`config.mk`:
```
export PLATFORM = asap7
export DESIGN_NAME = debug_uart_tx
export DESIGN_NICKNAME = d
export VERILOG_FILES = /design/src/rtl/debug_pkg.sv /design/src/rtl/uart_tx_byte.sv /design/src/rtl/debug_uart_tx.sv
export SDC_FILE = /design/constraint.sdc
export NUM_CORES = 1
export LEC_CHECK = 0
export BUFFER_PORTS_ARGS = -buffer_cell BUFx2_ASAP7_75t_R
export CORE_ASPECT_RATIO = 0.5
export CORE_UTILIZATION = 53
export CORNER = BC
export CTS_CLUSTER_SIZE = 20
export DETAILED_ROUTE_END_ITERATION = 10
export PLACE_DENSITY = 0.89
export SETUP_SLACK_MARGIN = 20.0
export SYNTH_ARGS = -nofsm -noshare
export SYNTH_HDL_FRONTEND = slang
export SYNTH_SLANG_ARGS = --single-unit
```
`constraint.sdc`:
```
# times in ps, capacitances in fF
create_clock -name clk -period 220 [get_ports clk]
set_clock_uncertainty 10 [all_clocks]
set_input_delay 44 -clock clk [delete_from_list [all_inputs] [get_ports clk]]
set_output_delay 44 -clock clk [all_outputs]
set_load 5 [all_outputs]
```
`src/rtl/debug_pkg.sv`:
```
// Shared types and constants for the debug serial transmitter.
// The optional checksum byte is enabled by DEBUG_TX_CHECKSUM_EN in debug_uart_tx.
package debug_pkg;

    typedef enum logic [1:0] {
        IDLE,
        LOAD,
        SEND,
        FINISH
    } frame_state_e;

    typedef enum logic [1:0] {
        B_IDLE,
        B_START,
        B_DATA,
        B_STOP
    } bit_state_e;

    localparam logic [7:0] DEFAULT_SYNC_BYTE = 8'hA5;
    localparam int         PORT_COUNT        = 7;

    // Bit counter positions: 0 = start, 1..8 = data LSB first, 9 = stop.
    localparam logic [3:0] LAST_DATA_BIT_IDX = 4'd8;
    localparam logic [3:0] STOP_BIT_IDX      = 4'd9;

    function automatic logic [7:0] sum_bytes(input logic [PORT_COUNT-1:0][7:0] bytes);
        logic [7:0] acc;
        acc = 8'h00;
        for (int i = 0; i < PORT_COUNT; i++) begin
            acc = acc + bytes[i];
        end
        return acc;
    endfunction

endpackage

```
`src/rtl/uart_tx_byte.sv`:
```
// UART 8N1 bit engine: shifts one byte out LSB first, CLKS_PER_BIT cycles per bit.
// A reload presented in the final stop-bit cycle starts the next byte with no idle gap.
module uart_tx_byte
    import debug_pkg::*;
#(
    parameter int CLKS_PER_BIT = 434
) (
    input  logic       clk,
    input  logic       reset,
    input  logic       load,
    input  logic [7:0] data,
    output logic       tx,
    output logic       byte_done
);

    localparam int               CNT_W    = $clog2(CLKS_PER_BIT);
    localparam logic [CNT_W-1:0] CNT_LAST = CNT_W'(CLKS_PER_BIT - 1);

    bit_state_e       state_q, state_d;
    logic [CNT_W-1:0] cyc_q, cyc_d;
    logic [3:0]       bit_q, bit_d;
    logic [7:0]       shift_q, shift_d;
    logic             tx_q, tx_d;
    logic             bit_end;

    assign bit_end = (cyc_q == CNT_LAST);
    assign tx      = tx_q;

    always_ff @(posedge clk) begin
        if (reset) begin
            state_q <= B_IDLE;
            cyc_q   <= '0;
            bit_q   <= 4'd0;
            shift_q <= 8'h00;
            tx_q    <= 1'b1;
        end else begin
            state_q <= state_d;
            cyc_q   <= cyc_d;
            bit_q   <= bit_d;
            shift_q <= shift_d;
            tx_q    <= tx_d;
        end
    end

    always_comb begin
        state_d   = state_q;
        cyc_d     = cyc_q;
        bit_d     = bit_q;
        shift_d   = shift_q;
        tx_d      = tx_q;
        byte_done = 1'b0;

        if (state_q != B_IDLE) begin
            cyc_d = bit_end ? '0 : cyc_q + 1'b1;
        end

        case (state_q)
            B_IDLE: begin
                tx_d = 1'b1;
                if (load) begin
                    state_d = B_START;
                    tx_d    = 1'b0;
                    shift_d = data;
                    bit_d   = 4'd0;
                    cyc_d   = '0;
                end
            end
            B_START: begin
                if (bit_end) begin
                    state_d = B_DATA;
                    bit_d   = 4'd1;
                    tx_d    = shift_q[0];
                    shift_d = {1'b0, shift_q[7:1]};
                end
            end
            B_DATA: begin
                if (bit_end) begin
                    if (bit_q == LAST_DATA_BIT_IDX) begin
                        state_d = B_STOP;
                        bit_d   = STOP_BIT_IDX;
                        tx_d    = 1'b1;
                    end else begin
                        bit_d   = bit_q + 4'd1;
                        tx_d    = shift_q[0];
                        shift_d = {1'b0, shift_q[7:1]};
                    end
                end
            end
            B_STOP: begin
                if (bit_end) begin
                    // The stop bit's last cycle doubles as the idle slot for a reload.
                    byte_done = 1'b1;
                    bit_d     = 4'd0;
                    if (load) begin
                        state_d = B_START;
                        tx_d    = 1'b0;
                        shift_d = data;
                    end else begin
                        state_d = B_IDLE;
                        tx_d    = 1'b1;
                    end
                end
            end
            default: begin
                state_d = B_IDLE;
                tx_d    = 1'b1;
            end
        endcase
    end

endmodule

```
`src/rtl/debug_uart_tx.sv`:
```
// Snapshots the seven CPU debug ports and sends SYNC, port1..port7 as UART 8N1 bytes.
// Define DEBUG_TX_CHECKSUM_EN to append a ninth byte: the 8-bit sum of the seven ports.
module debug_uart_tx
    import debug_pkg::*;
#(
    parameter int         CLKS_PER_BIT = 434,
    parameter logic [7:0] SYNC_BYTE    = DEFAULT_SYNC_BYTE
) (
    input  logic       clk,
    input  logic       reset,
    input  logic       start,
    input  logic [7:0] debug_port1,
    input  logic [7:0] debug_port2,
    input  logic [7:0] debug_port3,
    input  logic [7:0] debug_port4,
    input  logic [7:0] debug_port5,
    input  logic [7:0] debug_port6,
    input  logic [7:0] debug_port7,
    output logic       tx,
    output logic       busy,
    output logic       done
);

`ifdef DEBUG_TX_CHECKSUM_EN
    localparam logic [3:0] LAST_IDX = 4'd8;
`else
    localparam logic [3:0] LAST_IDX = 4'd7;
`endif

    frame_state_e                state_q, state_d;
    logic [3:0]                  idx_q, idx_d;
    logic [PORT_COUNT-1:0][7:0]  snap_q, snap_d;
    logic                        accept;
    logic                        eng_load;
    logic                        byte_done;
    logic [3:0]                  sel_idx;
    logic [7:0]                  load_byte;

`ifdef DEBUG_TX_CHECKSUM_EN
    logic [7:0] checksum;
    assign checksum = sum_bytes(snap_q);
`endif

    // FINISH already reports busy low, so a start there is taken without a gap.
    assign accept = start && ((state_q == IDLE) || (state_q == FINISH));

    always_ff @(posedge clk) begin
        if (reset) begin
            state_q <= IDLE;
            idx_q   <= 4'd0;
            snap_q  <= '0;
        end else begin
            state_q <= state_d;
            idx_q   <= idx_d;
            snap_q  <= snap_d;
        end
    end

    always_comb begin
        snap_d = snap_q;
        if (accept) begin
            snap_d = {debug_port7, debug_port6, debug_port5, debug_port4,
                      debug_port3, debug_port2, debug_port1};
        end
    end

    always_comb begin
        state_d  = state_q;
        idx_d    = idx_q;
        eng_load = 1'b0;
        busy     = 1'b0;
        done     = 1'b0;

        case (state_q)
            IDLE: begin
                if (accept) begin
                    state_d = LOAD;
                end
            end
            LOAD: begin
                busy     = 1'b1;
                idx_d    = 4'd0;
                eng_load = 1'b1;
                state_d  = SEND;
            end
            SEND: begin
                busy = 1'b1;
                if (byte_done) begin
                    if (idx_q == LAST_IDX) begin
                        state_d = FINISH;
                    end else begin
                        idx_d    = idx_q + 4'd1;
                        eng_load = 1'b1;
                    end
                end
            end
            FINISH: begin
                done    = 1'b1;
                state_d = accept ? LOAD : IDLE;
            end
            default: begin
                state_d = IDLE;
            end
        endcase
    end

    // The engine reloads in the same cycle the index advances, so select the upcoming byte.
    always_comb begin
        sel_idx   = (state_q == LOAD) ? 4'd0 : idx_q + 4'd1;
        load_byte = SYNC_BYTE;
        if ((sel_idx >= 4'd1) && (sel_idx <= 4'd7)) begin
            load_byte = snap_q[sel_idx[2:0] - 3'd1];
        end
`ifdef DEBUG_TX_CHECKSUM_EN
        else if (sel_idx == 4'd8) begin
            load_byte = checksum;
        end
`endif
    end

    uart_tx_byte #(
        .CLKS_PER_BIT(CLKS_PER_BIT)
    ) u_byte (
        .clk      (clk),
        .reset    (reset),
        .load     (eng_load),
        .data     (load_byte),
        .tx       (tx),
        .byte_done(byte_done)
    );

endmodule

```
# Yosys cells after proc, flatten, opt, wreduce, memory -nomap -nowiden
# Index checks and enable logic that the tools add are counted.
# word_totals
elab_cells	102
in_bits	59
output_inout_bits	3
ff_bits	86
# op_classes
n_mux	48
eq_ne	19
magnitude_cmp	3
add_sub_neg	4
n_reduce_logical	14
# ops
operator	count
two-way mux 8 bit	7
two-way mux 9 bit	4
two-way mux 4 bit	8
case mux 8 bit (4 select lines)	1
binary-select mux 8 bit (select 3 bit)	1
two-way mux 2 bit	8
case mux 2 bit (4 select lines)	2
case mux 4 bit (4 select lines)	1
two-way mux 1 bit	13
inequality test 2 bit, second input constant	6
adder 9 x 1 -> 9 bit, second input constant	1
== test 9 bit, second input constant	1
AND reduction 3 bit	3
adder 4 x 1 -> 4 bit, second input constant	2
== test 2 bit, second input constant	4
inequality test 2 x 1 -> 1 bit, second input constant	4
case mux 4 bit (2 select lines)	1
AND reduction 4 bit	2
AND reduction 5 bit	1
== test 2 x 1 -> 1 bit, second input constant	2
== test 4 x 3 -> 1 bit, second input constant	1
== test 4 bit, second input constant	1
>= comparator 4 x 1 -> 1 bit, second input constant	1
less-or-equal comparator 4 x 3 -> 1 bit, second input constant	1
other kinds (9)	12

# Longest topological paths before layout
# Gate-level depths: netlist of the first run.
# depth
word_depth	9
depth_mapped	8
mapped_depth_nobuf	6

# Modules after synthesis
# Synthesis of the first run repeated with hierarchy kept, for this count alone.
# unflattened
hier_cells	533
area_unflattened_um2	67.462
# by_module_without_submodules
mod	seq_area_each_um2	cells_per_inst	n_inst	area_per_inst_um2
debug_uart_tx	18.079	354	1	44.731
uart_tx_byte	6.998	179	1	22.730

# Worst setup path after synthesis of the first run
# OpenSTA, ideal clock, no wires.
# synth_path
path_type	register -> register
from	register u_byte.cyc_q[5]
to	register u_byte.shift_q[0]
path_slack_ps	-12.2
path_buffers	0
path_stages_with_launch	7
setup_ps	15.3
required_ps	194.7
synth_period_minus_slack_ps	232.2
t_arrival_ps	206.8
path_cell_list	DFFHQNx1 -> OR4x1 -> OR5x1 -> OAI21x1 -> AO21x2 -> AND3x4 -> AO32x2
# synth_between
elab_chain_cells	8
elab_cells_between_ends	12
classes_between	eq/ne: 4; mux: 7; reduce/logical: 1
# synth_rtl
item	line_no	rtl
start, declared	uart_tx_byte.sv:20	logic [CNT_W-1:0] cyc_q, cyc_d;
start signal, assigned	uart_tx_byte.sv:38	cyc_q <= cyc_d;
== test 9 bit (*)	uart_tx_byte.sv:26	assign bit_end = (cyc_q == CNT_LAST);
two-way mux 1 bit	uart_tx_byte.sv:90	if (bit_end) begin
two-way mux 1 bit	uart_tx_byte.sv:57	case (state_q)
two-way mux 1 bit	debug_uart_tx.sv:88	if (byte_done) begin
case mux 1 bit (2 select lines)	debug_uart_tx.sv:74	case (state_q)
two-way mux 8 bit (2 in series)	n/a	
case mux 8 bit (4 select lines)	n/a	
end signal, assigned	uart_tx_byte.sv:40	shift_q <= shift_d;
end, declared	uart_tx_byte.sv:22	logic [7:0] shift_q, shift_d;
# Every way passes the cells marked *; elsewhere a longest branch is shown, timed or not. The select of a mux whose other input is x is not followed.
# A chain may end at the register's enable or synchronous reset.

# Final worst setup path of the first run
# layout_path
from	register state_q[0]
to	output port busy
# layout_between
elab_chain_cells	3
elab_cells_between_ends	4
classes_between	eq/ne: 2; mux: 1; reduce/logical: 1
# layout_rtl
item	line_no	rtl
start, declared	debug_uart_tx.sv:30	frame_state_e state_q, state_d;
start signal, assigned	debug_uart_tx.sv:53	state_q <= state_d;
== test 2 x 1 -> 1 bit / == test 2 bit (equally long branches)	debug_uart_tx.sv:74	
OR reduction 2 bit (no line) (*)	n/a	
two-way mux 1 bit (*)	debug_uart_tx.sv:74	
end, declared	debug_uart_tx.sv:20	output logic busy,
# Every way passes the cells marked *; elsewhere a longest branch is shown, timed or not.

==> Implementation_results.wiki, run 1 <==
{| class="wikitable"
! Metric !! Value
|-
| Run status || completed
|-
| Setup repair after global routing missed its margin || true
|-
| Min Hold Slack || 1.938 ps
|-
| Most frequent standard cell in the layout excluding fill and tap cells || DFFHQNx1
|-
| Hold WC Path Type || in2reg
|-
| Area added between synthesis and finish || 17.48%
|-
| Vias in the first global route || 4435
|-
| Fraction of final layout cells sized beyond drive strength 1 || 43.72%
|-
| Clock tree root buffer cell || BUFx4
|-
| Post-synthesis compound-gate area fraction || 30.67%
|-
| Overall power after layout || 1.650 mW
|-
| Worst path most repeated cell || BUFx6f
|-
| Final period utilization || 99.34%
|-
| Crit Path Category || reg2out
|-
| Die width || 17.38 um
|-
| Post-synthesis cell type count || 36
|-
| Total count of hold-check failures in the final report || 0
|-
| Leading cell types in the layout, fill and taps excluded || DFFHQNx1 (85), OA211x2 (65), NAND2x1 (63), BUFx2 (63), BUFx3 (39)
|-
| Total half-perimeter wirelength after legalization and detailed placement || 912.3 um
|-
| Synthesized netlist net count || 538
|-
| Routed len/inst || 2.048 um
|-
| Area of the core || 115.9 um2
|-
| Worst-margin pin slew || 73.95 ps
|-
| Combined global-route utilization of all metal layers || 9.458%
|-
| Final sum of negative setup slack || 0 ps
|-
| Overflow left after global routing || 0
|-
| Area of the die || 168.3 um2
|-
| Pwr per Cell Area || 22420 nW/um2
|-
| H-tree Lvls || 3
|-
| M3 Routed Length || 582 um
|-
| Clock tree from TritonCTS || done
|-
| FF+latch area || 25.09 um2
|-
| Master of the slowest instance on the critical path || DFFHQNx1
|-
| Latest clock arrival within the worst-skew pair || 50 ps
|-
| Setup violation total in the final timing report || 0
|-
| Combinational family with the most area after synthesis || compound AO/OA/AOI/OAI gates
|-
| DR iter-0 viols || 164
|-
| Synthesized-area fraction occupied by xor and xnor cells || 0.5120%
|-
| Critical path required time || 166 ps
|-
| Register area share after synthesis || 40.03%
|-
| Fmax || 4.576 GHz
|-
| Multi-input logic area || 33.65 um2
|-
| Fillers || 540
|-
| Via total after detailed routing || 4891
|-
| Mean post-synth cell area || 0.1308 um2
|-
| IO Count || 62
|-
| Standard-cell rows || 28
|-
| Pleak || 48.01 nW
|-
| Critical path endpoint category || primary output
|-
| Number of sinks on the clock net || 86
|-
| Category of the worst setup path launch point || flip-flop
|-
| Clk slew on worst S/H paths || 23 ps
|-
| I/O Buffers || 61
|-
| Global-route wire length before repair || 2036 um
|-
| Per-cell via count in the routed design || 7.876
|-
| Number of buffers on the longest clock path || 2
|-
| Cell chain of the critical path || BUFx3 -> XNOR2x2 -> BUFx6f -> INVx3 -> BUFx6f
|-
| Total clock buffers created by CTS || 9
|-
| Die Y || 9.688 um
|-
| Effective utilization at floorplan || 54.04%
|-
| Nets || 619
|-
| Wire length on M4 || 163 um
|-
| Maximum single-stage delay on the critical path || 42 ps
|-
| Sum of routed wire segments on M2 || 479 um
|-
| Post-detailed-routing wire length || 1272 um
|-
| Pin count of the biggest net entering global routing || 42
|-
| Register bit count reported by yosys || 86
|-
| Total number of yosys warnings || 1
|-
| Dominant register cell in the synthesized netlist || DFFHQNx1
|-
| Final weighted congestion of routability-driven global placement || 0.5872
|-
| Relative max-transition margin || 76.89%
|-
| Category of cells accounting for the largest share of critical-path delay || buffers and inverters
|-
| Final period demand of the worst path || 218.6 ps
|-
| Gate count after technology mapping || 479
|-
| Summed instance area of the synthesized netlist || 62.65 um2
|-
| Max-capacitance violation count || 0
|-
| Peak ir drop on the vdd network || 6.321 mV
|-
| DR DRC count || 0
|-
| Total iterations of the first detailed-routing run || 4
|-
| Basic-gate share of the synthesized area counting and, or, nand and nor cells || 21.46%
|-
| Post-synthesis share of cell area spent on full adders, half adders and majority gates || 0%
|-
| Number of max-slew violations in the final report || 0
|-
| Final antenna diode count || 0
|-
| Peak fanout along the critical path || 2
|-
| Endpoint arrival time on the critical path || 165 ps
|-
| Remaining number of nets flagged by the antenna check after routing || 0
|-
| Combined buffer and inverter count along the critical path || 4
|-
| Ys async rst share || 0%
|}
==> sequential cells by signal (all words and copies together), names as in the netlist <==
signal and cells:
u_byte.cyc_q 9, snap_q 56, u_byte.shift_q 8, u_byte.bit_q 4
idx_q 4, u_byte.tx 1, state_q 2, u_byte.state_q 2
==> layout make-up <==
| cell class | instances | area share (%) |
|---|---|---|
| Clock buffer | 13 | 2.575 |
| Clock inverter | 3 | 0.7726 |
| Inverter | 38 | 2.298 |
| Multi-Input combinational cell | 316 | 45.72 |
| Sequential cell | 86 | 34.09 |
| Tap cell | 56 | 2.219 |
| Timing Repair Buffer | 109 | 12.32 |
==> path summary, 6_finish.rpt <==
check	start	to	slack [ps]	cells after the start
max	state_q[0]	busy	1	5
min	debug_port5[1]	snap_q[33]	2	2
max reg2reg	u_byte.cyc_q[7]	u_byte.shift_q[5]	10	6
min reg2reg	u_byte.shift_q[7]	u_byte.shift_q[7]	36	2
==> cells by family after synthesis <==
| logic type | Yosys count |
|---|---|
| DFF | 86 |
| buffers and inverters | 77 |
| and+or+nand+nor | 145 |
| AOI/OAI and AO/OA | 169 |
| xor gates and xnor gates | 2 |
==> cells in the mapped netlist (all sizes together), types with 3 or more instances <==
master  number  area [um2]
DFFHQN      86       25.08
NAND2       67       5.919
OA211       65       7.582
AO21        40       3.514
BUF         39       2.931
INV         38       1.662
OR3         22       2.012
AND2        14       1.225
AO221       12       1.750
AOI21       12       1.400
OAI21       12       1.400
AND3        10      0.9914
AO32        10       1.225
NOR2         9      0.7873
OA21         9      0.9185
OR2          7      0.6124
OR4          5      0.5103
AO22         4      0.5249
AND4         3      0.3208
AND5         3      0.3499
AOI211       3      0.5249
==> metrics by stage <==
stage / cells / util [%] / area (um2) / worst slack [ps]
floorplan: 479 / - / 62.90 / -11.12
global placement: 593 / 59.73 / 69.26 / 12.77
detailed placement: 593 / 59.73 / 69.26 / 11.25
CTS: 618 / 63.08 / 73.13 / 0.6058
global route: 621 / 63.48 / 73.60 / -4.069
finish: 621 / 63.48 / 73.60 / 1.446
==> worst register-to-register path: stages (launching register included) <==
cell and delay, ps:
DFFHQNx1 41, OR4x1 31, OR5x1 38, OAI21x1 14
AO21x2 20, AND3x4 25, AO32x2 24
==> power by group <==
group	internal, mW	switching [mW]	total, mW
sequential	0.685	0.0446	0.730
clock	0.239	0.225	0.463
combinational	0.238	0.219	0.457
==> per-layer routing <==
metal  vias up  share of wire, %  GRT usage [%]
M3         362                46          17.82
M1        1880                 -              -
M6           0                 0              0
M5           0               3.8          2.772
M2        2592                38          22.17
M7           -                 0              0
M4          57                13          3.220
==> repair_timing <==
| action | in CTS | in global routing |
|---|---|---|
| setup endpoints to repair | 14 | 20 |
| hold buffers | 1 | 1 |
| setup buffers | 8 | 2 |
| resized for setup | 13 | 4 |
| pin swaps | 10 | 14 |
| hold endpoints to repair | 3 | 1 |
(Power assumes the default switching activity.)
==> run 2, diff against run 1 <==
--- a/config.mk
+++ b/config.mk
@@ -5,12 +5,12 @@
 export SDC_FILE = /design/constraint.sdc
 export NUM_CORES = 1
 export LEC_CHECK = 0
-export BUFFER_PORTS_ARGS = -buffer_cell BUFx2_ASAP7_75t_R
-export CORE_ASPECT_RATIO = 0.5
-export CORE_UTILIZATION = 53
+export CORE_UTILIZATION = 57
 export CORNER = BC
+export CTS_BUF_LIST = BUFx2_ASAP7_75t_R BUFx4_ASAP7_75t_R BUFx8_ASAP7_75t_R
 export CTS_CLUSTER_SIZE = 20
 export DETAILED_ROUTE_END_ITERATION = 10
+export DONT_BUFFER_PORTS = 1
 export PLACE_DENSITY = 0.89
 export SETUP_SLACK_MARGIN = 20.0
 export SYNTH_ARGS = -nofsm -noshare
==> run 2 against run 1 <==
Compared with the run above: total power decreased by 9.2%; sequential share of layout area decreased by 1.3 points; first-iteration DRC count decreased by 3.0%; routed wire length increased by 15%; sequential cell count unchanged; critical path depth decreased by 1; via count increased by 5.7%; combinational power increased by 6.6%; clock power decreased by 40%; sequential power about the same; final cell count increased by 10%.
==> Implementation_results.wiki, run 2 (synthesis results as in run 1) <==
{| class="wikitable"
! Metric !! Value
|-
| Run status || completed (unchanged)
|-
| Total count of hold-check failures in the final report || 0 (unchanged)
|-
| Final period utilization || 98.42% (was 99.34%)
|-
| Overflow left after global routing || 0 (unchanged)
|-
| Combined buffer and inverter count along the critical path || 3 (was 4)
|-
| Worst-margin pin slew || 94.22 ps (was 73.95 ps)
|-
| Cell chain of the critical path || BUFx3 -> XNOR2x2 -> BUFx6f -> INVx5 (was BUFx3 -> XNOR2x2 -> BUFx6f -> INVx3 -> BUFx6f)
|-
| Die Y || 12.48 um (was 9.688 um)
|-
| Routed len/inst || 2.145 um (was 2.048 um)
|-
| IO Count || 62 (unchanged)
|-
| Fraction of final layout cells sized beyond drive strength 1 || 47.95% (was 43.72%)
|-
| Peak ir drop on the vdd network || 5.516 mV (was 6.321 mV)
|-
| Area of the die || 155.8 um2 (was 168.3 um2)
|-
| Critical path required time || 166 ps (about the same)
|-
| Total iterations of the first detailed-routing run || 4 (unchanged)
|-
| Category of cells accounting for the largest share of critical-path delay || flip-flops (was buffers and inverters)
|-
| Maximum single-stage delay on the critical path || 44 ps (was 42 ps)
|-
| Top Registers || snap_q (56), u_byte.cyc_q (9), u_byte.shift_q (8) (unchanged)
|-
| Master of the slowest instance on the critical path || DFFHQNx1 (unchanged)
|-
| Nets || 663 (was 619)
|-
| DR DRC count || 0 (unchanged)
|-
| Relative max-transition margin || 70.56% (was 76.89%)
|-
| Switching power share of the total || 32.15% (was 29.59%)
|-
| Peak fanout along the critical path || 2 (unchanged)
|-
| Flip-flop count of the largest register, all copies and words added || 56 (unchanged)
|-
| Total half-perimeter wirelength after legalization and detailed placement || 902.2 um (was 912.3 um)
|-
| Clock tree from TritonCTS || done (unchanged)
|-
| Final worst slack || 3.483 ps (was 1.446 ps)
|-
| Top sig layer || M5 (unchanged)
|-
| Effective utilization at floorplan || 58.59% (was 54.04%)
|-
| Post-detailed-routing wire length || 1469 um (was 1272 um)
|-
| Crit Path Category || reg2out (unchanged)
|-
| Relative contribution of sequential cells to total power || 48.9% (was 44.2%)
|-
| Pwr per Cell Area || 19590 nW/um2 (was 22420 nW/um2)
|-
| Largest register by flop count || snap_q (unchanged)
|-
| Via total after detailed routing || 5172 (was 4891)
|-
| Vias in the first global route || 4600 (was 4435)
|-
| Final weighted congestion of routability-driven global placement || 0.5627 (was 0.5872)
|-
| Number of placed cells counting well taps || 546 (was 593)
|-
| Standard-cell rows || 38 (was 28)
|-
| Endpoint arrival time on the critical path || 163 ps (was 165 ps)
|-
| Combined global-route utilization of all metal layers || 10.91% (was 9.458%)
|-
| Power Internal || 1.016 mW (was 1.162 mW)
|-
| Hold WC Path Type || in2reg (unchanged)
|-
| Leading cell types in the layout, fill and taps excluded || BUFx2 (115), DFFHQNx1 (84), OA211x2 (65) (was DFFHQNx1 (85), OA211x2 (65), NAND2x1 (63), BUFx2 (63), BUFx3 (39))
|-
| Post-Layout Cell Count || 685 (was 621)
|-
| Setup violation total in the final timing report || 0 (unchanged)
|-
| Area of the core || 106.9 um2 (was 115.9 um2)
|-
| Net switching power || 481.6 uW (was 488.3 uW)
|-
| Number of max-slew violations in the final report || 0 (unchanged)
|-
| Clock tree root buffer cell || BUFx2 (was BUFx4)
|-
| Number of cells traversed by the worst register-to-register path || 6 (unchanged)
|-
| Cell depth of the worst min-delay path || 2 (unchanged)
|-
| Final period demand of the worst path || 216.5 ps (was 218.6 ps)
|-
| Number of buffers on the longest clock path || 2 (unchanged)
|-
| Part of the power in the clock network || 18.6% (was 28.1%)
|-
| Most frequent standard cell in the layout excluding fill and tap cells || BUFx2 (was DFFHQNx1)
|-
| Global-route wire length before repair || 2171 um (was 2036 um)
|-
| Remaining number of nets flagged by the antenna check after routing || 0 (unchanged)
|-
| Pin count of the biggest net entering global routing || 43 (was 42)
|-
| Area added between synthesis and finish || 22.06% (was 17.48%)
|-
| Fillers || 403 (was 540)
|-
| Die width || 12.48 um (was 17.38 um)
|-
| H-tree Lvls || 3 (unchanged)
|-
| Final antenna diode count || 0 (unchanged)
|-
| Clk slew on worst S/H paths || 32 ps (was 23 ps)
|-
| Per-cell via count in the routed design || 7.550 (was 7.876)
|-
| Total clock buffers created by CTS || 9 (unchanged)
|-
| Worst setup slack after placement || 6.348 ps (was 11.25 ps)
|-
| I/O Buffers || 0 (was 61)
|-
| Wire length on M4 || 154 um (was 163 um)
|-
| Cell depth of the worst setup path || 4 (was 5)
|-
| Fmax || 4.619 GHz (was 4.576 GHz)
|-
| Max-capacitance violation count || 0 (unchanged)
|-
| Pleak || 49.70 nW (was 48.01 nW)
|-
| Setup repair after global routing missed its margin || true (unchanged)
|-
| Sum of routed wire segments on M2 || 469 um (was 479 um)
|-
| Latest clock arrival within the worst-skew pair || 51 ps (was 50 ps)
|-
| Category of the worst setup path launch point || flip-flop (unchanged)
|-
| Overall power after layout || 1.498 mW (was 1.650 mW)
|-
| Gate power share || 32.5% (was 27.7%)
|-
| Number of sinks on the clock net || 86 (unchanged)
|-
| M3 Routed Length || 777 um (was 582 um)
|-
| Critical path endpoint category || primary output (unchanged)
|-
| DR iter-0 viols || 159 (was 164)
|}
[run 2: cell types whose count changed in the layout (fill, tap and decap cells not counted), sizes merged]
| cell | delta |
|---|---|
| BUF | +40 |
| CKINVDC | -1 |
| INV | +3 |
| OA21 | +2 |
[run 2: area by class of cell]
| cell class | count | area (um2) | share of cell area (%) |
|---|---|---|---|
| Multi-Input combinational cell | 318 | 33.88 | 44.31 |
| Sequential cell | 86 | 25.11 | 32.83 |
| Timing Repair Buffer | 151 | 12.42 | 16.24 |
| Clock buffer | 11 | 0.8019 | 1.049 |
| Clock inverter | 5 | 0.3062 | 0.4004 |
| Tap cell | 76 | 2.216 | 2.898 |
| Inverter | 38 | 1.735 | 2.269 |
[run 2: path summary, 6_finish.rpt]
path	from	end	slack, ps
max	state_q[0]	busy	3
max reg2reg	u_byte.cyc_q[8]	u_byte.shift_q[5]	5
min reg2reg	u_byte.shift_q[2]	u_byte.shift_q[2]	36
min	debug_port7[5]	snap_q[53]	3
[run 2: layer usage]
| layer | global-route usage, % | vias up |
|---|---|---|
| M2 | 22.92 | 2694 |
| M5 | 4.061 | 0 |
| M1 | - | 1972 |
| M6 | 0 | 0 |
| M3 | 23.01 | 436 |
| M4 | 3.168 | 70 |
| M7 | 0 | - |
[run 2: power by group through the flow]
stage          sequential [mW]  clock [mW]  combinational, mW
6_report                 0.732       0.279              0.487
5_1_grt                  0.735       0.293              0.503
4_1_cts                  0.730       0.275              0.439
3_5_place_dp             0.755           0              0.384
3_3_place_gp             0.754           0              0.378
2_1_floorplan            0.744           0              0.361
[run 2: worst reg2reg max path: cells and delay by family (launching register included)]
kind	cells	stage delay [ps]
and+or+nand+nor	3	93
DFF	1	43
AOI/OAI and AO/OA	3	59
[run 2: per-stage QoR]
stage	utilization, %	cell area [um2]	TNS (ps)	hold slack, ps
final	71.52	76.47	0	3.014
after global routing	71.52	76.47	-3.837	-0.3177
after CTS	67.21	71.86	0	0.8429
after detailed placement	60.61	64.81	0	30.62
after global placement	60.61	64.81	0	30.48
after floorplan	-	62.90	-69.39	32.67
[run 2: repair_timing]
action | in CTS | in global routing
resized for setup | 14 | 14
pin swaps | 10 | 26
hold buffers | 58 | 46
setup buffers | 10 | 7
endpoints found under the setup margin | 18 | 30
gates cloned | 1 | 1
hold endpoints to repair | 72 | 46
==> run 3, diff against run 2 <==
--- a/config.mk
+++ b/config.mk
@@ -5,6 +5,8 @@
 export SDC_FILE = /design/constraint.sdc
 export NUM_CORES = 1
 export LEC_CHECK = 0
+export ABC_AREA = 1
+export CORE_MARGIN = 2
 export CORE_UTILIZATION = 57
 export CORNER = BC
 export CTS_BUF_LIST = BUFx2_ASAP7_75t_R BUFx4_ASAP7_75t_R BUFx8_ASAP7_75t_R
==> run 3 against run 2 <==
Compared with the run above: the run now ends with negative hold slack unresolved; routed wire length up 10%; sequential power up 9.3%; critical path depth grew 6; final cell count increased by 13%; clock power up 32%; global-route usage shrank 3.3 points; worst setup slack gained 1.7 ps; highest routed layer unchanged.
==> Implementation_results.wiki, run 3 <==
{| class="wikitable"
! Metric !! Value
|-
| Run status || finished with violations (was completed)
|-
| Failing checks || negative hold slack
|-
| H-tree Lvls || 3 (unchanged)
|-
| Post-detailed-routing wire length || 1623 um (was 1469 um)
|-
| Worst setup path startpoint || state_q[1] (was state_q[0])
|-
| Pin count of the biggest net entering global routing || 44 (was 43)
|-
| IO Count || 62 (unchanged)
|-
| Category of the worst setup path launch point || flip-flop (unchanged)
|-
| DR DRC count || 0 (unchanged)
|-
| Cell chain of the critical path || INVx3 -> BUFx3 -> OAI21x1 -> BUFx6f -> AND2x2 -> NOR2x1 -> OAI21x1 -> AOI21x1 -> NAND3x1 -> AOI21x1 (was BUFx3 -> XNOR2x2 -> BUFx6f -> INVx5)
|-
| Power Internal || 1.413 mW (was 1.016 mW)
|-
| Total half-perimeter wirelength after legalization and detailed placement || 1052 um (was 902.2 um)
|-
| Number of placed cells counting well taps || 680 (was 546)
|-
| Area of the core || 124.3 um2 (was 106.9 um2)
|-
| Routed len/inst || 2.097 um (was 2.145 um)
|-
| Top cells by area in the synthesized netlist || DFFHQNx1 (35%), NOR2x1 (8.7%), OAI21x1 (6.4%), AO21x1 (6.4%), NAND2x1 (6.1%) (was DFFHQNx1 (40%), OA211x2 (12%), NAND2x1 (9.2%), AO21x1 (5.4%), BUFx2 (4.3%))
|-
| Fraction of synthesized cell area taken by the top area cell type || 34.50% (was 40.03%)
|-
| Flip-flop count of the largest register, all copies and words added || 56 (unchanged)
|-
| Final sum of negative setup slack || 0 ps (unchanged)
|-
| Die Y || 15.29 um (was 12.48 um)
|-
| Remaining number of nets flagged by the antenna check after routing || 0 (unchanged)
|-
| Relative max-transition margin || 74.15% (was 70.56%)
|-
| Net switching power || 1.062 mW (was 481.6 uW)
|-
| Maximum single-stage delay on the critical path || 49 ps (was 44 ps)
|-
| Ys async rst share || 0% (unchanged)
|-
| Pwr per Cell Area || 29190 nW/um2 (was 19590 nW/um2)
|-
| Total count of hold-check failures in the final report || 13 (was 0)
|-
| Synthesized netlist net count || 669 (was 538)
|-
| Crit Path Category || reg2reg (was reg2out)
|-
| Effective utilization at floorplan || 58.45% (was 58.59%)
|-
| Latest clock arrival within the worst-skew pair || 49 ps (was 51 ps)
|-
| Clock tree from TritonCTS || done (unchanged)
|-
| Design area || 84.83 um2 (was 76.47 um2)
|-
| Total number of yosys warnings || 1 (unchanged)
|-
| Fraction of final layout cells sized beyond drive strength 1 || 35.26% (was 47.95%)
|-
| Dominant register cell in the synthesized netlist || DFFHQNx1 (unchanged)
|-
| Via total after detailed routing || 5529 (was 5172)
|-
| Switching power share of the total || 42.91% (was 32.15%)
|-
| Hold WC Path Type || in2reg (unchanged)
|-
| Final period utilization || 97.66% (was 98.42%)
|-
| Hold endpoint || u_byte.bit_q[3] (was snap_q[53])
|-
| Final worst slack || 5.149 ps (was 3.483 ps)
|-
| Peak fanout along the critical path || 21 (was 2)
|-
| Clock tree root buffer cell || BUFx4 (was BUFx2)
|-
| Gate count after technology mapping || 610 (was 479)
|-
| Overall power after layout || 2.476 mW (was 1.498 mW)
|-
| Pleak || 54.30 nW (was 49.70 nW)
|-
| Total iterations of the first detailed-routing run || 4 (unchanged)
|-
| FF-to-FF setup slack || 5 ps (about the same)
|-
| Final period demand of the worst path || 214.9 ps (was 216.5 ps)
|-
| Global-route wire length before repair || 2289 um (was 2171 um)
|-
| Max-capacitance violation count || 0 (unchanged)
|-
| Area of the die || 233.8 um2 (was 155.8 um2)
|-
| Startpoint of the tightest hold check path || reset (was debug_port7[5])
|-
| Min Hold Slack || -20.23 ps (was 3.014 ps)
|-
| Endpoint arrival time on the critical path || 246 ps (was 163 ps)
|-
| Number of max-slew violations in the final report || 0 (unchanged)
|-
| Number of buffers on the longest clock path || 2 (unchanged)
|-
| Capture instance of the worst register-to-register path || u_byte.shift_q[5] (unchanged)
|-
| Post-Place Cell Area || 74.64 um2 (was 64.81 um2)
|-
| Worst-margin pin slew || 82.71 ps (was 94.22 ps)
|-
| Largest register by flop count || snap_q (unchanged)
|-
| Standard-cell rows || 41 (was 38)
|-
| Critical path endpoint category || flip-flop (was primary output)
|-
| Most frequent standard cell in the layout excluding fill and tap cells || INVx1 (was BUFx2)
|-
| Fmax || 4.654 GHz (was 4.619 GHz)
|-
| Peak ir drop on the vdd network || 15.19 mV (was 5.516 mV)
|-
| Number of sinks on the clock net || 86 (unchanged)
|-
| DR iter-0 viols || 107 (was 159)
|-
| Master of the slowest instance on the critical path || DFFHQNx2 (was DFFHQNx1)
|-
| Worst R2R Start || state_q[1] (was u_byte.cyc_q[8])
|-
| Nets || 746 (was 663)
|-
| Post-Layout Cell Count || 774 (was 685)
|-
| Worst setup slack after placement || 2.080 ps (was 6.348 ps)
|-
| Final antenna diode count || 0 (unchanged)
|-
| Final weighted congestion of routability-driven global placement || 0.5706 (was 0.5627)
|-
| Overflow left after global routing || 0 (unchanged)
|-
| Cell accounting for the most synthesized area || DFFHQNx1 (unchanged)
|-
| List of most frequent post-synthesis cells || INVx1 (88), DFFHQNx1 (86), NOR2x1 (72) (was DFFHQNx1 (86), NAND2x1 (66), OA211x2 (65))
|-
| Gate power share || 52.9% (was 32.5%)
|-
| Area added between synthesis and finish || 16.71% (was 22.06%)
|-
| Critical path required time || 251 ps (was 166 ps)
|-
| Post-synthesis cell type count || 31 (was 36)
|-
| Clk slew on worst S/H paths || 21 ps (was 32 ps)
|-
| Post-layout utilization of the core || 68.22% (was 71.52%)
|-
| Combined buffer and inverter count along the critical path || 3 (unchanged)
|-
| I/O Buffers || 0 (unchanged)
|-
| Total clock buffers created by CTS || 9 (unchanged)
|-
| Relative contribution of sequential cells to total power || 32.3% (was 48.9%)
|-
| Cell depth of the worst min-delay path || 1 (was 2)
|-
| Category of cells accounting for the largest share of critical-path delay || buffers and inverters (was flip-flops)
|-
| Leading cell types in the layout, fill and taps excluded || INVx1 (84), DFFHQNx1 (81), NOR2x1 (68) (was BUFx2 (115), DFFHQNx1 (84), OA211x2 (65))
|-
| Part of the power in the clock network || 14.8% (was 18.6%)
|-
| Library cell with the highest instance count after synthesis || INVx1 (was DFFHQNx1)
|-
| Combined global-route utilization of all metal layers || 7.589% (was 10.91%)
|-
| Register bit count reported by yosys || 86 (unchanged)
|-
| Die width || 15.29 um (was 12.48 um)
|-
| Register area share after synthesis || 34.50% (was 40.03%)
|-
| Setup repair after global routing missed its margin || true (unchanged)
|-
| Vias in the first global route || 4859 (was 4600)
|-
| Per-cell via count in the routed design || 7.143 (was 7.550)
|-
| Hold buffer count at CTS || 35 (was 58)
|-
| Setup violation total in the final timing report || 0 (unchanged)
|-
| Number of cells traversed by the worst register-to-register path || 10 (was 6)
|-
| Top Registers || snap_q (56), u_byte.cyc_q (9), u_byte.shift_q (8) (unchanged)
|-
| Mean post-synth cell area || 0.1191 um2 (was 0.1308 um2)
|-
| Summed instance area of the synthesized netlist || 72.68 um2 (was 62.65 um2)
|}
[run 3: cell count changes in the layout (fill, tap and decap cells not counted), moves of 28 or more]
cell / previous run / this run
OAI21x1: 12 / 40
AND2x2: 13 / 48
NOR2x1: 8 / 68
INVx1: 36 / 84
BUFx2: 115 / 35
OA211x2: 65 / 29
[run 3: timing repair]
action                                  CTS  global route
endpoints found under the setup margin   73            64
cloned                                    0             9
resized for setup                        13            27
setup buffers                             7            27
pin swaps                                 5            17
endpoints found under the hold margin    47            13
[run 3: worst register-to-register path, delay by kind of cell, from the launching register on]
kind,cells,stage delay (ps)
compound gates,4,47
simple gates,3,48
flops,1,49
buf+inv,3,54
[run 3: routing by layer]
| metal | track usage (%) | vias up | routed length [um] |
|---|---|---|---|
| M2 | 15.60 | 2887 | 538 |
| M5 | 3.850 | 0 | 78 |
| M4 | 2.704 | 75 | 191 |
| M7 | 0 | - | 0 |
| M6 | 0 | 0 | 0 |
| M3 | 15.07 | 456 | 815 |
| M1 | - | 2111 | - |
[run 3: how the worst max path moves through the flow]
stage | to | slack, ps | cells after the start
after floorplan | u_byte.shift_q[1] | 16 | 9
after global placement | u_byte.tx | 7 | 8
after detailed placement | snap_q[41] | 2 | 7
after CTS | busy | 12 | 4
after global routing | u_byte.shift_q[5] | -0.9 | 10
final | u_byte.shift_q[5] | 5 | 10
[run 3: area by class of cell]
class | count | area, um2
Clock buffer | 10 | 1.094
Clock inverter | 6 | 0.7582
Fill cell | 496 | 39.51
Inverter | 98 | 4.578
Multi-Input combinational cell | 394 | 41.04
Sequential cell | 86 | 25.15
Tap cell | 82 | 2.391
Timing Repair Buffer | 98 | 9.812
[run 3: power groups by stage]
stage	sequential (mW)	combinational [mW]	clock, mW
after floorplan	0.799	1.02	0
after global placement	0.824	1.09	0
after detailed placement	0.826	1.10	0
after CTS	0.803	1.16	0.364
after global routing	0.804	1.35	0.386
final	0.800	1.31	0.367
[run 3: cell families (layout without fill, tap and decap cells)]
logic type | Yosys count | after routing | share of synthesized area, %
flip-flops | 86 | 86 | 34.50
AND/OR/NAND/NOR | 212 | 215 | 27.80
XOR/XNOR | 3 | 3 | 0.6620
buffers and inverters | 133 | 212 | 10.33
AO/OA/AOI/OAI | 176 | 176 | 26.70
